## config.mk

```make
export PLATFORM = ihp-sg13g2
export DESIGN_NAME = ama_riscv_mem_arb_flat
export DESIGN_NICKNAME = d
export VERILOG_FILES = /design/src/rtl/ama_riscv_pkg.sv /design/src/rtl/ama_riscv_mem_arb_if.sv /design/src/rtl/ama_riscv_rr_arb.sv /design/src/rtl/ama_riscv_mem_arb.sv /design/src/flat_wrapper.sv
export SDC_FILE = /design/constraint.sdc
export NUM_CORES = 1
export LEC_CHECK = 0
export BUFFER_PORTS_ARGS = -buffer_cell sg13g2_buf_1
export CORE_MARGIN = 35
export CORE_UTILIZATION = 46
export DETAILED_ROUTE_END_ITERATION = 8
export PLACE_DENSITY = 0.86
export SLEW_MARGIN = 20
export SYNTH_ARGS = -nofsm -noshare
export SYNTH_HDL_FRONTEND = slang
export SYNTH_SLANG_ARGS = --single-unit
```

## constraint.sdc

```tcl
create_clock -name clk -period 1.09 [get_ports clk]
set_input_delay 0.1635 -clock clk [delete_from_list [all_inputs] [get_ports clk]]
set_output_delay 0.1635 -clock clk [all_outputs]
set_load 0.1 [all_outputs]
```

## src/rtl/ama_riscv_pkg.sv

```systemverilog
// Shared constants and types for the main-memory arbiter.
package ama_riscv_pkg;

    localparam int MEM_ADDR_BUS = 32;
    localparam int MEM_DATA_BUS = 32;

    typedef enum logic [1:0] {
        IDLE = 2'd0,
        MREQ = 2'd1,
        MRSP = 2'd2
    } arb_state_t;

    // Index width for a channel count, never narrower than one bit.
    function automatic int idx_w(input int n);
        return (n > 1) ? $clog2(n) : 1;
    endfunction

endpackage

```

## src/rtl/ama_riscv_mem_arb_if.sv

```systemverilog
// Requester-side and memory-side bus bundle for ama_riscv_mem_arb.
interface ama_riscv_mem_arb_if
    import ama_riscv_pkg::*;
#(
    parameter int CH = 2,
    parameter int AW = MEM_ADDR_BUS,
    parameter int DW = MEM_DATA_BUS
);
    logic [CH-1:0]         req_valid;
    logic [CH-1:0]         req_ready;
    logic [CH-1:0][AW-1:0] req_addr;
    logic [CH-1:0]         req_we;
    logic [CH-1:0][DW-1:0] req_wdata;
    logic [CH-1:0]         rsp_valid;
    logic [CH-1:0]         rsp_ready;
    logic [DW-1:0]         rsp_data;

    logic                  mem_req_valid;
    logic                  mem_req_ready;
    logic [AW-1:0]         mem_req_addr;
    logic                  mem_req_we;
    logic [DW-1:0]         mem_req_wdata;
    logic                  mem_rsp_valid;
    logic                  mem_rsp_ready;
    logic [DW-1:0]         mem_rsp_data;

    modport slave (
        input  req_valid, req_addr, req_we, req_wdata, rsp_ready,
               mem_req_ready, mem_rsp_valid, mem_rsp_data,
        output req_ready, rsp_valid, rsp_data,
               mem_req_valid, mem_req_addr, mem_req_we, mem_req_wdata, mem_rsp_ready
    );

    modport master (
        output req_valid, req_addr, req_we, req_wdata, rsp_ready,
               mem_req_ready, mem_rsp_valid, mem_rsp_data,
        input  req_ready, rsp_valid, rsp_data,
               mem_req_valid, mem_req_addr, mem_req_we, mem_req_wdata, mem_rsp_ready
    );

endinterface

```

## src/rtl/ama_riscv_rr_arb.sv

```systemverilog
// Grant picker: cyclic search from ptr with AMA_RISCV_MEM_ARB_RR_EN,
// otherwise fixed priority (lowest index wins, ptr held at 0).
module ama_riscv_rr_arb
    import ama_riscv_pkg::*;
#(
    parameter int CH = 2
) (
    input  logic                  clk,
    input  logic                  rst,
    input  logic [CH-1:0]         req_i,
    input  logic                  adv_i,
    output logic [CH-1:0]         gnt_o,
    output logic [idx_w(CH)-1:0]  gnt_idx_o
);
    localparam int IW = idx_w(CH);

    logic [IW-1:0] ptr;

`ifdef AMA_RISCV_MEM_ARB_RR_EN
    logic [IW-1:0] ptr_q;
    logic [IW-1:0] ptr_d;

    always_comb begin
        ptr_d = (int'(gnt_idx_o) == CH - 1) ? '0 : gnt_idx_o + 1'b1;
    end

    always_ff @(posedge clk) begin
        if (rst)        ptr_q <= '0;
        else if (adv_i) ptr_q <= ptr_d;
    end

    assign ptr = ptr_q;
`else
    logic unused_rr;
    assign unused_rr = ^{clk, rst, adv_i};
    assign ptr = '0;
`endif

    always_comb begin
        logic [IW-1:0] idx;
        logic          found;
        gnt_o     = '0;
        gnt_idx_o = '0;
        found     = 1'b0;
        idx       = '0;
        for (int i = 0; i < CH; i++) begin
            idx = IW'((int'(ptr) + i) % CH);
            if (!found && req_i[idx]) begin
                found      = 1'b1;
                gnt_o[idx] = 1'b1;
                gnt_idx_o  = idx;
            end
        end
    end

endmodule

```

## src/rtl/ama_riscv_mem_arb.sv

```systemverilog
// CH-channel arbiter in front of the single-ported main memory; one
// transaction in flight. Round-robin under AMA_RISCV_MEM_ARB_RR_EN.
module ama_riscv_mem_arb
    import ama_riscv_pkg::*;
#(
    parameter int CH = 2,
    parameter int AW = MEM_ADDR_BUS,
    parameter int DW = MEM_DATA_BUS
) (
    input  logic               clk,
    input  logic               rst,
    ama_riscv_mem_arb_if.slave bus
);
    localparam int IW = idx_w(CH);

    arb_state_t    state_q, state_d;
    logic [IW-1:0] owner_q;
    logic [AW-1:0] addr_q;
    logic          we_q;
    logic [DW-1:0] wdata_q;

    logic [CH-1:0] gnt_oh;
    logic [IW-1:0] gnt_idx;
    logic          accept;

    ama_riscv_rr_arb #(.CH(CH)) u_arb (
        .clk       (clk),
        .rst       (rst),
        .req_i     (bus.req_valid),
        .adv_i     (accept),
        .gnt_o     (gnt_oh),
        .gnt_idx_o (gnt_idx)
    );

    always_comb begin
        state_d           = state_q;
        accept            = 1'b0;
        bus.req_ready     = '0;
        bus.rsp_valid     = '0;
        bus.mem_req_valid = 1'b0;
        bus.mem_rsp_ready = 1'b0;
        if (!rst) begin
            case (state_q)
                IDLE: begin
                    bus.req_ready = gnt_oh;
                    if (|bus.req_valid) begin
                        accept  = 1'b1;
                        state_d = MREQ;
                    end
                end
                MREQ: begin
                    bus.mem_req_valid = 1'b1;
                    if (bus.mem_req_ready) state_d = we_q ? IDLE : MRSP;
                end
                MRSP: begin
                    // Zero-latency pass-through to the owning channel only.
                    bus.rsp_valid[owner_q] = bus.mem_rsp_valid;
                    bus.mem_rsp_ready      = bus.rsp_ready[owner_q];
                    if (bus.mem_rsp_valid && bus.rsp_ready[owner_q]) state_d = IDLE;
                end
                default: state_d = IDLE;
            endcase
        end
    end

    always_ff @(posedge clk) begin
        if (rst) begin
            state_q <= IDLE;
            owner_q <= '0;
            addr_q  <= '0;
            we_q    <= 1'b0;
            wdata_q <= '0;
        end else begin
            state_q <= state_d;
            if (accept) begin
                owner_q <= gnt_idx;
                addr_q  <= bus.req_addr[gnt_idx];
                we_q    <= bus.req_we[gnt_idx];
                wdata_q <= bus.req_wdata[gnt_idx];
            end
        end
    end

    assign bus.mem_req_addr  = addr_q;
    assign bus.mem_req_we    = we_q;
    assign bus.mem_req_wdata = wdata_q;
    assign bus.rsp_data      = bus.mem_rsp_data;

endmodule

```

## src/flat_wrapper.sv

```systemverilog
// flat-port wrapper written by rule: the top's interface ports become plain ports
module ama_riscv_mem_arb_flat import ama_riscv_pkg::*;
#(
    parameter int CH = 2,
    parameter int AW = MEM_ADDR_BUS,
    parameter int DW = MEM_DATA_BUS
)
  (clk, rst, bus_req_valid, bus_req_addr, bus_req_we, bus_req_wdata, bus_rsp_ready, bus_mem_req_ready, bus_mem_rsp_valid, bus_mem_rsp_data, bus_req_ready, bus_rsp_valid, bus_rsp_data, bus_mem_req_valid, bus_mem_req_addr, bus_mem_req_we, bus_mem_req_wdata, bus_mem_rsp_ready);
  ama_riscv_mem_arb_if #(.CH(CH), .AW(AW), .DW(DW)) bus_i ();
  input  logic clk;
  input  logic rst;
  input wire logic [$bits(bus_i.req_valid)-1:0] bus_req_valid;
  input wire logic [$bits(bus_i.req_addr)-1:0] bus_req_addr;
  input wire logic [$bits(bus_i.req_we)-1:0] bus_req_we;
  input wire logic [$bits(bus_i.req_wdata)-1:0] bus_req_wdata;
  input wire logic [$bits(bus_i.rsp_ready)-1:0] bus_rsp_ready;
  input wire logic [$bits(bus_i.mem_req_ready)-1:0] bus_mem_req_ready;
  input wire logic [$bits(bus_i.mem_rsp_valid)-1:0] bus_mem_rsp_valid;
  input wire logic [$bits(bus_i.mem_rsp_data)-1:0] bus_mem_rsp_data;
  output wire logic [$bits(bus_i.req_ready)-1:0] bus_req_ready;
  output wire logic [$bits(bus_i.rsp_valid)-1:0] bus_rsp_valid;
  output wire logic [$bits(bus_i.rsp_data)-1:0] bus_rsp_data;
  output wire logic [$bits(bus_i.mem_req_valid)-1:0] bus_mem_req_valid;
  output wire logic [$bits(bus_i.mem_req_addr)-1:0] bus_mem_req_addr;
  output wire logic [$bits(bus_i.mem_req_we)-1:0] bus_mem_req_we;
  output wire logic [$bits(bus_i.mem_req_wdata)-1:0] bus_mem_req_wdata;
  output wire logic [$bits(bus_i.mem_rsp_ready)-1:0] bus_mem_rsp_ready;
  assign bus_i.req_valid = bus_req_valid;
  assign bus_i.req_addr = bus_req_addr;
  assign bus_i.req_we = bus_req_we;
  assign bus_i.req_wdata = bus_req_wdata;
  assign bus_i.rsp_ready = bus_rsp_ready;
  assign bus_i.mem_req_ready = bus_mem_req_ready;
  assign bus_i.mem_rsp_valid = bus_mem_rsp_valid;
  assign bus_i.mem_rsp_data = bus_mem_rsp_data;
  assign bus_req_ready = bus_i.req_ready;
  assign bus_rsp_valid = bus_i.rsp_valid;
  assign bus_rsp_data = bus_i.rsp_data;
  assign bus_mem_req_valid = bus_i.mem_req_valid;
  assign bus_mem_req_addr = bus_i.mem_req_addr;
  assign bus_mem_req_we = bus_i.mem_req_we;
  assign bus_mem_req_wdata = bus_i.mem_req_wdata;
  assign bus_mem_rsp_ready = bus_i.mem_rsp_ready;
  ama_riscv_mem_arb #(.CH(CH), .AW(AW), .DW(DW)) u_core (.clk(clk), .rst(rst), .bus(bus_i));
endmodule
```

==> impl_metrics.toml, run 1 <==
[logic_synthesis]
ys_ff_latch = 68
synth_top_area_cell = "dfrbpq_1"
synthTopCellsByArea = "dfrbpq_1 (44%), mux2_1 (16%), a21o_1 (11%), nand2b_1 (8.2%), a21oi_1 (7.8%)"
syn_inst = 427
netlist_area_sq_mm = 0.00754
ys_types = 22
synth_top_area_share_pct = 44.2
synth_area_per_cell_sq_um = 17.7
ys_warn_count = 1
yosysSeqAreaShare_pct = 44.2

[critical_path]
crit_path_end_kind = "output port"
startpoint_type = "flop"
crit_arrival_ps = 1050
critPathKind = "reg -> out"
crit_fanout = 2
required_ps = 930

[route]
detail-route-antenna-nets = 0
drt_wl_total_microns = 23700
post_drt_wl_per_cell_microns = 32.1
drt-pass1-iter-count = 4
drt_iter0_drc = 228
via_per_inst = 5.33
drc_errors = 0
vias = 3944

[placement]
io_buffers = 208
place_hpwl_microns = 19900
gp_congestion = 0.580
place_area_sq_mm = 0.00976

[timing]
drv_fanout = 1
finClkSkew_ps = 3.62
setup-violations-final = 6
max_freq_ghz = 0.824
fin_tns_setup_ps = -605
worst-slew-pin-transition_ps = 242
setup_ws_ps = -123
slew_headroom_pct = 90.4
final.min_clock_period_ps = 1210
post-route-period-util_pct = 111
hold_viol = 0
drv_slew = 0
rsz0062_at_grt = "yes"

[global_routing]
grt_max_degree = 17
grt_pass1_vias = 4064
grt_usage_pct = 7.82
grt_pass1_wl_microns = 33200
antenna_found_initial = 0
overflow = 0

[clock_network]
cts_tree = "done"
clockBufferDepth = 2
cts_buffers = 17
clock_latency_ps = 330
clkTransAtPathRegs_ps = 30
root_buffer = "buf_4"
htree_levels = 4
cts.sinks = 68

[floorplan]
start_util_pct = 47.4
io_pins = 273
die_area_sq_mm = 0.0392
die_w_microns = 198
n_tap_cell = 0
core_sq_mm = 0.0159
die_y_microns = 198
rows = 33

[power]
pwr_density_cell_mw_per_mm2 = 797
p_leak_nw = 416
irDropWorstVdd_mv = 13.3

[outcome]
status = "finished with violations"
violations = "fanout limit, setup timing"

[flow_run]
cap_violations = 0

[finish]
drive_above_1_share_pct = 19.3
fin_area_sq_mm = 0.0105
nets = 900
fill_cells = 794
antenna_cells = 0
final_cell_mix = "buf_1 (172), buf_2 (82), nand2b_1 (68), tiehi (68), a21o_1 (67)"
layout_commonest_cell = "buf_1"
syn2layout_area_growth_pct = 39.8

[hold_path]
worstHoldPathType = "in -> reg"
## final cells by class
cell class,count,area (sq um),share of cell area (%)
Inverter,4,21.8,0.206
Timing Repair Buffer,289,2800,26.6
Multi-Input combinational cell,282,3440,32.6
Clock buffer,17,392,3.72
Clock inverter,12,65.3,0.619
Tie cell,68,494,4.68
Sequential cell,68,3330,31.6
## final timing paths
| path | end | start | slack (ps) | cells past startpoint |
|---|---|---|---|---|
| max | bus_rsp_valid[0] | u_core.state_q[1]$_SDFFE_PP0P_ | -120 | 5 |
| min | u_core.state_q[0]$_SDFFE_PP0P_ | bus_mem_req_ready | 70 | 3 |
| max reg2reg | u_core.bus.mem_req_wdata[23]$_SDFFE_PP0P_ | u_core.state_q[0]$_SDFFE_PP0P_ | 70 | 7 |
| min reg2reg | u_core.bus.mem_req_wdata[7]$_SDFFE_PP0P_ | u_core.bus.mem_req_wdata[7]$_SDFFE_PP0P_ | 350 | 3 |
## power breakdown
part           switching, mW  internal, mW  total [mW]
sequential             0.117          3.82        3.94
combinational           1.75         0.832        2.58
clock                  0.747          1.14        1.88
## per-stage QoR
stage	std cells	power, mW	util, %	hold WS, ps	setup WS (ps)
floorplan	494	6.02	-	287	-47.9
global placement	694	6.36	61.3	327	-24.2
detailed placement	694	6.41	61.3	327	-47.9
CTS	739	8.34	65.0	49.8	-125
global route	740	8.68	66.2	41.5	-195
finish	740	8.40	66.2	65.3	-123
## state kept, by name, summed over array words and instances, names as in the netlist
signal and flops:
u_core.bus.mem_req_wdata 32, u_core.bus.mem_req_addr 32, u_core.state_q 2, u_core.owner_q 1, u_core.bus.mem_req_we 1
## repair_timing
action                                 4_1_cts  5_1_grt
pin swaps                                    5        3
endpoints found under the hold margin        0        0
setup buffers                               16        6
setup endpoints to repair                    6       64
hold buffers                                 0        0
resized for setup                            9       29
## logic make-up after synthesis
group	count (synthesis)	share of synthesized area (%)
muxes	66	15.9
DFF	68	44.2
other	1	0.0962
AOI/OAI and AO/OA	135	19.6
and+or+nand+nor	81	9.86
buffers and inverters	76	10.5
## cell usage after synthesis, drive strengths merged
library cell and n:
or2 1, and2 5, a21oi 65, and3 1, tiehi 1, nor2 2
nor2b 2, o21ai 1, nor3 1, mux2 66, dfrbpq 68, a221oi 1
nand2b 68, a21o 67, nor4 1, a22oi 1, buf 72, inv 4
## worst max-delay path, cell delays in order, from the launching register on
cell and delay, ps:
dfrbpq_2 200, buf_8 70, nand2b_1 80, buf_2 100
nor4_2 120, buf_8 150
## per-layer routing
layer | routed length, microns | vias to the layer above | global-route usage, % | share of wire [%]
Metal1 | - | 2040 | - | -
Metal2 | 13800 | 1824 | 21.4 | 58
Metal3 | 9350 | 80 | 10.7 | 39
Metal4 | 566 | 0 | 0.389 | 2.4
Metal5 | 0 | - | 0 | 0
Note: power is estimated with default switching activity, not from simulation.
==> inputs of run 2 (changes only) <==
Settings changed: CTS_CLUSTER_SIZE set to 5, PLACE_DENSITY 0.86 to unset, PLACE_DENSITY_LB_ADDON set to 0.2.
==> run 2 against run 1 <==
Against the previous run:
- the run still ends with fanout limit, setup timing unresolved
- cell count shrank 0.41%
- count of clock-buffer cells in the layout grew 3
- sequential power is essentially flat
- largest power group unchanged
- total power grew 0.79%
- clock power grew 3%
- worst setup slack lost 21 ps
- maximum frequency shrank 1.7%
- non-clock buffer count shrank 6
==> impl_metrics.toml, run 2 (synthesized netlist as in run 1, its figures left out) <==
[critical_path]
path_cells = "buf_8 > nand2b_1 > buf_1 > nor2_2 > and3_1 > buf_8"
slowest_delay_ps = 200
crit_fanout = 2
crit_top_cell = "buf_8"
r2r_start = "u_core.state_q[0]$_SDFFE_PP0P_"
reg2regPathDepth = 7
startpoint_type = "flop"
path_buf_inv = 3
crit_path_end_kind = "output port"
crit_family = "buffers and inverters"
cp_slowest_cell = "dfrbpq_2"
crit_arrival_ps = 1070
r2r_setup_slack_ps = 20
critPathKind = "reg -> out"
required_ps = 930
r2r_end = "u_core.bus.mem_req_addr[18]$_SDFFE_PP0P_"

[global_routing]
grt_pass1_vias = 4072
grt_max_degree = 17
overflow = 0
grt_pass1_wl_microns = 31600
grt_usage_pct = 7.39
antenna_found_initial = 0

[clock_network]
cts.sinks = 68
cts_buffers = 17
clkTransAtPathRegs_ps = 30
root_buffer = "buf_4"
ctsHoldBuffers = 0
clock_latency_ps = 330
cts_tree = "done"
clockBufferDepth = 2
htree_levels = 4

[timing]
slew_headroom_pct = 90.4
finClkSkew_ps = 2.75
worst-slew-pin-transition_ps = 240
setup-violations-final = 6
drv_fanout = 1
hold_viol = 0
setup_ws_ps = -144
holdWs_ps = 56.1
max_freq_ghz = 0.811
post-route-period-util_pct = 113
rsz0062_at_grt = "yes"
drv_slew = 0
fin_tns_setup_ps = -677
final.min_clock_period_ps = 1230

[floorplan]
start_util_pct = 47.4
n_tap_cell = 0
die_area_sq_mm = 0.0392
io_pins = 273
die_w_microns = 198
core_sq_mm = 0.0159
rows = 33
die_y_microns = 198

[placement]
place_inst = 692
gp_congestion = 0.593
place_area_sq_mm = 0.00977
io_buffers = 208
pre_cts_slack_ps = -100
place_hpwl_microns = 18900

[power]
irDropWorstVdd_mv = 10.5
p_total_mw = 8.47
pwr_density_cell_mw_per_mm2 = 796
p_leak_nw = 410

[route]
vias = 3787
drt_wl_total_microns = 22500
drt-pass1-iter-count = 4
drc_errors = 0
detail-route-antenna-nets = 0
drt_iter0_drc = 142
via_per_inst = 5.14
post_drt_wl_per_cell_microns = 30.5

[finish]
fin_area_sq_mm = 0.0106
drive_above_1_share_pct = 19.7
final_cell_mix = "buf_1 (168), buf_2 (78), nand2b_1 (68), tiehi (68), a21o_1 (67)"
layout_commonest_cell = "buf_1"
nets = 894
syn2layout_area_growth_pct = 41.0
multi_input_area_sq_mm = 0.00344
instances_no_fill = 737
fill_cells = 806
seq_area_sq_mm = 0.00333
fin_util_pct = 66.8
antenna_cells = 0

[hold_path]
worstHoldPathType = "in -> reg"
min_delay_path_depth = 3
hold_path_startpoint = "bus_mem_req_ready"
min_to = "u_core.state_q[0]$_SDFFE_PP0P_"

[outcome]
violations = "fanout limit, setup timing"
status = "finished with violations"

[flow_run]
cap_violations = 0
-- run 2: repair_timing --
item                       4_1_cts  5_1_grt
setup buffers                    7        9
gates resized for setup         12       27
setup endpoints to repair       15       57
pin swaps                        3        2
hold endpoints to repair         0        0
-- run 2: cell type report --
cell class                      count  area share, %
Clock buffer                       20           3.89
Clock inverter                     12          0.614
Inverter                            4          0.205
Multi-Input combinational cell    282           32.4
Sequential cell                    68           31.4
Tie cell                           68           4.64
Timing Repair Buffer              283           26.9
-- run 2: worst min-delay path: stages --
cell,delay (ps)
buf_1,60
inv_1,30
a21o_1,100
-- run 2: power by group --
group	total [mW]	switching, mW	internal, mW
combinational	2.60	1.73	0.870
sequential	3.93	0.113	3.82
clock	1.94	0.766	1.17
-- run 2: routing by layer --
metal,vias up,global-route usage [%],routed length (microns)
Metal1,2035,-,-
Metal2,1700,18.7,12600
Metal3,48,11.5,9730
Metal4,4,0.100,136
Metal5,-,0,11
-- run 2: worst max path at each step --
| stage | start | to | cells past startpoint |
|---|---|---|---|
| finish | u_core.state_q[1]$_SDFFE_PP0P_ | bus_rsp_valid[1] | 6 |
| global placement | bus_req_valid[1] | u_core.bus.mem_req_addr[19]$_SDFFE_PP0P_ | 6 |
| floorplan | rst | bus_rsp_valid[0] | 3 |
| detailed placement | bus_req_valid[1] | u_core.bus.mem_req_wdata[9]$_SDFFE_PP0P_ | 6 |
| global route | u_core.state_q[1]$_SDFFE_PP0P_ | bus_rsp_valid[1] | 6 |
| CTS | u_core.state_q[1]$_SDFFE_PP0P_ | bus_rsp_valid[1] | 6 |
==> inputs of run 3 (changes only) <==
Clock period 1.09 ns to 1.4 ns, I/O delays scaled along.
==> run 3 against run 2 <==
Against the previous run:
- the flow finishes with violations (fanout limit)
- worst hold slack improved by 51 ps
- final area is 7.4% lower
- clock skew is essentially flat
- critical endpoint is now bus_req_ready[0]
- non-clock buffer count shrank 14
- cell count fell by 2.3%
- highest routed layer unchanged
- sequential share of layout area grew 2.5 points
- combinational power is 32% lower
- critical path type unchanged
- sequential power fell by 22%
- global-route usage fell by 0.10 points
- sequential cell count stayed put
==> impl_metrics.toml, run 3 (synthesized netlist as in run 1, its figures left out) <==
[outcome]
status = "finished with violations"
violations = "fanout limit"

[timing]
max_freq_ghz = 0.763
post-route-period-util_pct = 93.7
hold_viol = 0
setup-violations-final = 0
holdWs_ps = 107
setup_ws_ps = 88.6
worst-slew-pin-transition_ps = 460
slew_headroom_pct = 81.7
drv_slew = 0
finClkSkew_ps = 3.18
final.min_clock_period_ps = 1310
drv_fanout = 1
rsz0062_at_grt = "no"
fin_tns_setup_ps = 0

[finish]
fill_cells = 881
nets = 880
seq_area_sq_mm = 0.00333
layout_commonest_cell = "buf_1"
multi_input_area_sq_mm = 0.00343
syn2layout_area_growth_pct = 30.5
antenna_cells = 0
final_cell_mix = "buf_1 (248), nand2b_1 (68), tiehi (68), a21o_1 (67)"
instances_no_fill = 720
fin_util_pct = 61.8
fin_area_sq_mm = 0.00984
drive_above_1_share_pct = 5.97

[placement]
place_hpwl_microns = 18800
pre_cts_slack_ps = 71.0
io_buffers = 208
place_area_sq_mm = 0.00935
place_inst = 689
gp_congestion = 0.591

[clock_network]
cts_tree = "done"
root_buffer = "buf_4"
clock_latency_ps = 330
cts.sinks = 68
htree_levels = 4
cts_buffers = 17
clkTransAtPathRegs_ps = 30
ctsHoldBuffers = 0
clockBufferDepth = 2

[route]
route.metal3.wl_microns = 9400
wl_metal2_microns = 12100
post_drt_wl_per_cell_microns = 30.3
drt-pass1-iter-count = 4
drc_errors = 0
via_per_inst = 5.11
drt_iter0_drc = 190
drt_wl_total_microns = 21800
wl_metal4_microns = 231
top_layer_used = "Metal5"
vias = 3680
detail-route-antenna-nets = 0

[power]
internal_power_mw = 4.32
pwr_density_cell_mw_per_mm2 = 638
total_switching_power_mw = 1.96
p_total_mw = 6.28
clock_power_share_pct = 23.1
irDropWorstVdd_mv = 7.24
sw_frac_of_total_pct = 31.2
p_seq_share_pct = 48.7
pwr-share-comb_pct = 28.2
p_leak_nw = 428

[hold_path]
worstHoldPathType = "in -> reg"

[floorplan]
die_w_microns = 198
die_area_sq_mm = 0.0392
n_tap_cell = 0
die_y_microns = 198
core_sq_mm = 0.0159
start_util_pct = 47.4
rows = 33
io_pins = 273

[critical_path]
crit_path_end_kind = "output port"
crit_fanout = 8
path_cells = "nor3_2 > buf_2 > buf_4 > and2_2 > buf_8"
crit_arrival_ps = 1100
slowest_delay_ps = 200
required_ps = 1190
crit_family = "buffers and inverters"
critPathKind = "reg -> out"
cp_slowest_cell = "dfrbpq_2"
startpoint_type = "flop"
path_buf_inv = 3

[global_routing]
grt_pass1_vias = 4007
grt_pass1_wl_microns = 31000
grt_usage_pct = 7.29
overflow = 0
antenna_found_initial = 0
grt_max_degree = 17

[flow_run]
cap_violations = 0
==> run 3: cell type report <==
class                   instances  share of cell area [%]
multi-input cells             282                    34.8
flip-flops and latches         68                    33.9
clock buffers                  17                    3.98
inverters                       4                   0.221
clock inverters                12                   0.663
repair buffers                269                    21.4
tie cells                      68                    5.01
==> run 3: worst paths after layout <==
kind	startpoint	end	slack (ps)	cells past startpoint
hold reg to reg	u_core.bus.mem_req_addr[0]$_SDFFE_PP0P_	u_core.bus.mem_req_addr[0]$_SDFFE_PP0P_	350	3
setup reg to reg	u_core.state_q[0]$_SDFFE_PP0P_	u_core.bus.mem_req_addr[6]$_SDFFE_PP0P_	120	7
setup / recovery	u_core.state_q[0]$_SDFFE_PP0P_	bus_req_ready[0]	90	5
hold / removal	bus_req_valid[1]	u_core.owner_q$_SDFFE_PP0P_	110	3
==> run 3: power groups by stage <==
stage	logic [mW]	registers, mW	clock network, mW
3_5_place_dp	1.77	3.09	0
3_3_place_gp	1.76	3.08	0
2_1_floorplan	0.750	3.93	0
4_1_cts	1.78	3.06	1.49
6_report	1.77	3.06	1.45
5_1_grt	1.88	3.08	1.58
==> run 3: what timing repair did <==
item | 4_1_cts | 5_1_grt
gates resized for setup | 4 | 4
pin swaps | 0 | 1
setup buffers | 1 | 1
setup endpoints to repair | 2 | 2
==> run 3: layer usage <==
layer	track usage [%]	vias up
Metal1	-	1998
Metal3	11.2	62
Metal4	0.156	2
Metal5	0	-
Metal2	18.6	1618
==> run 3: worst min-delay path, delay by kind of cell <==
family          cells  cell delay (ps)
compound gates      1               80
buf+inv             1               70
simple gates        1               40
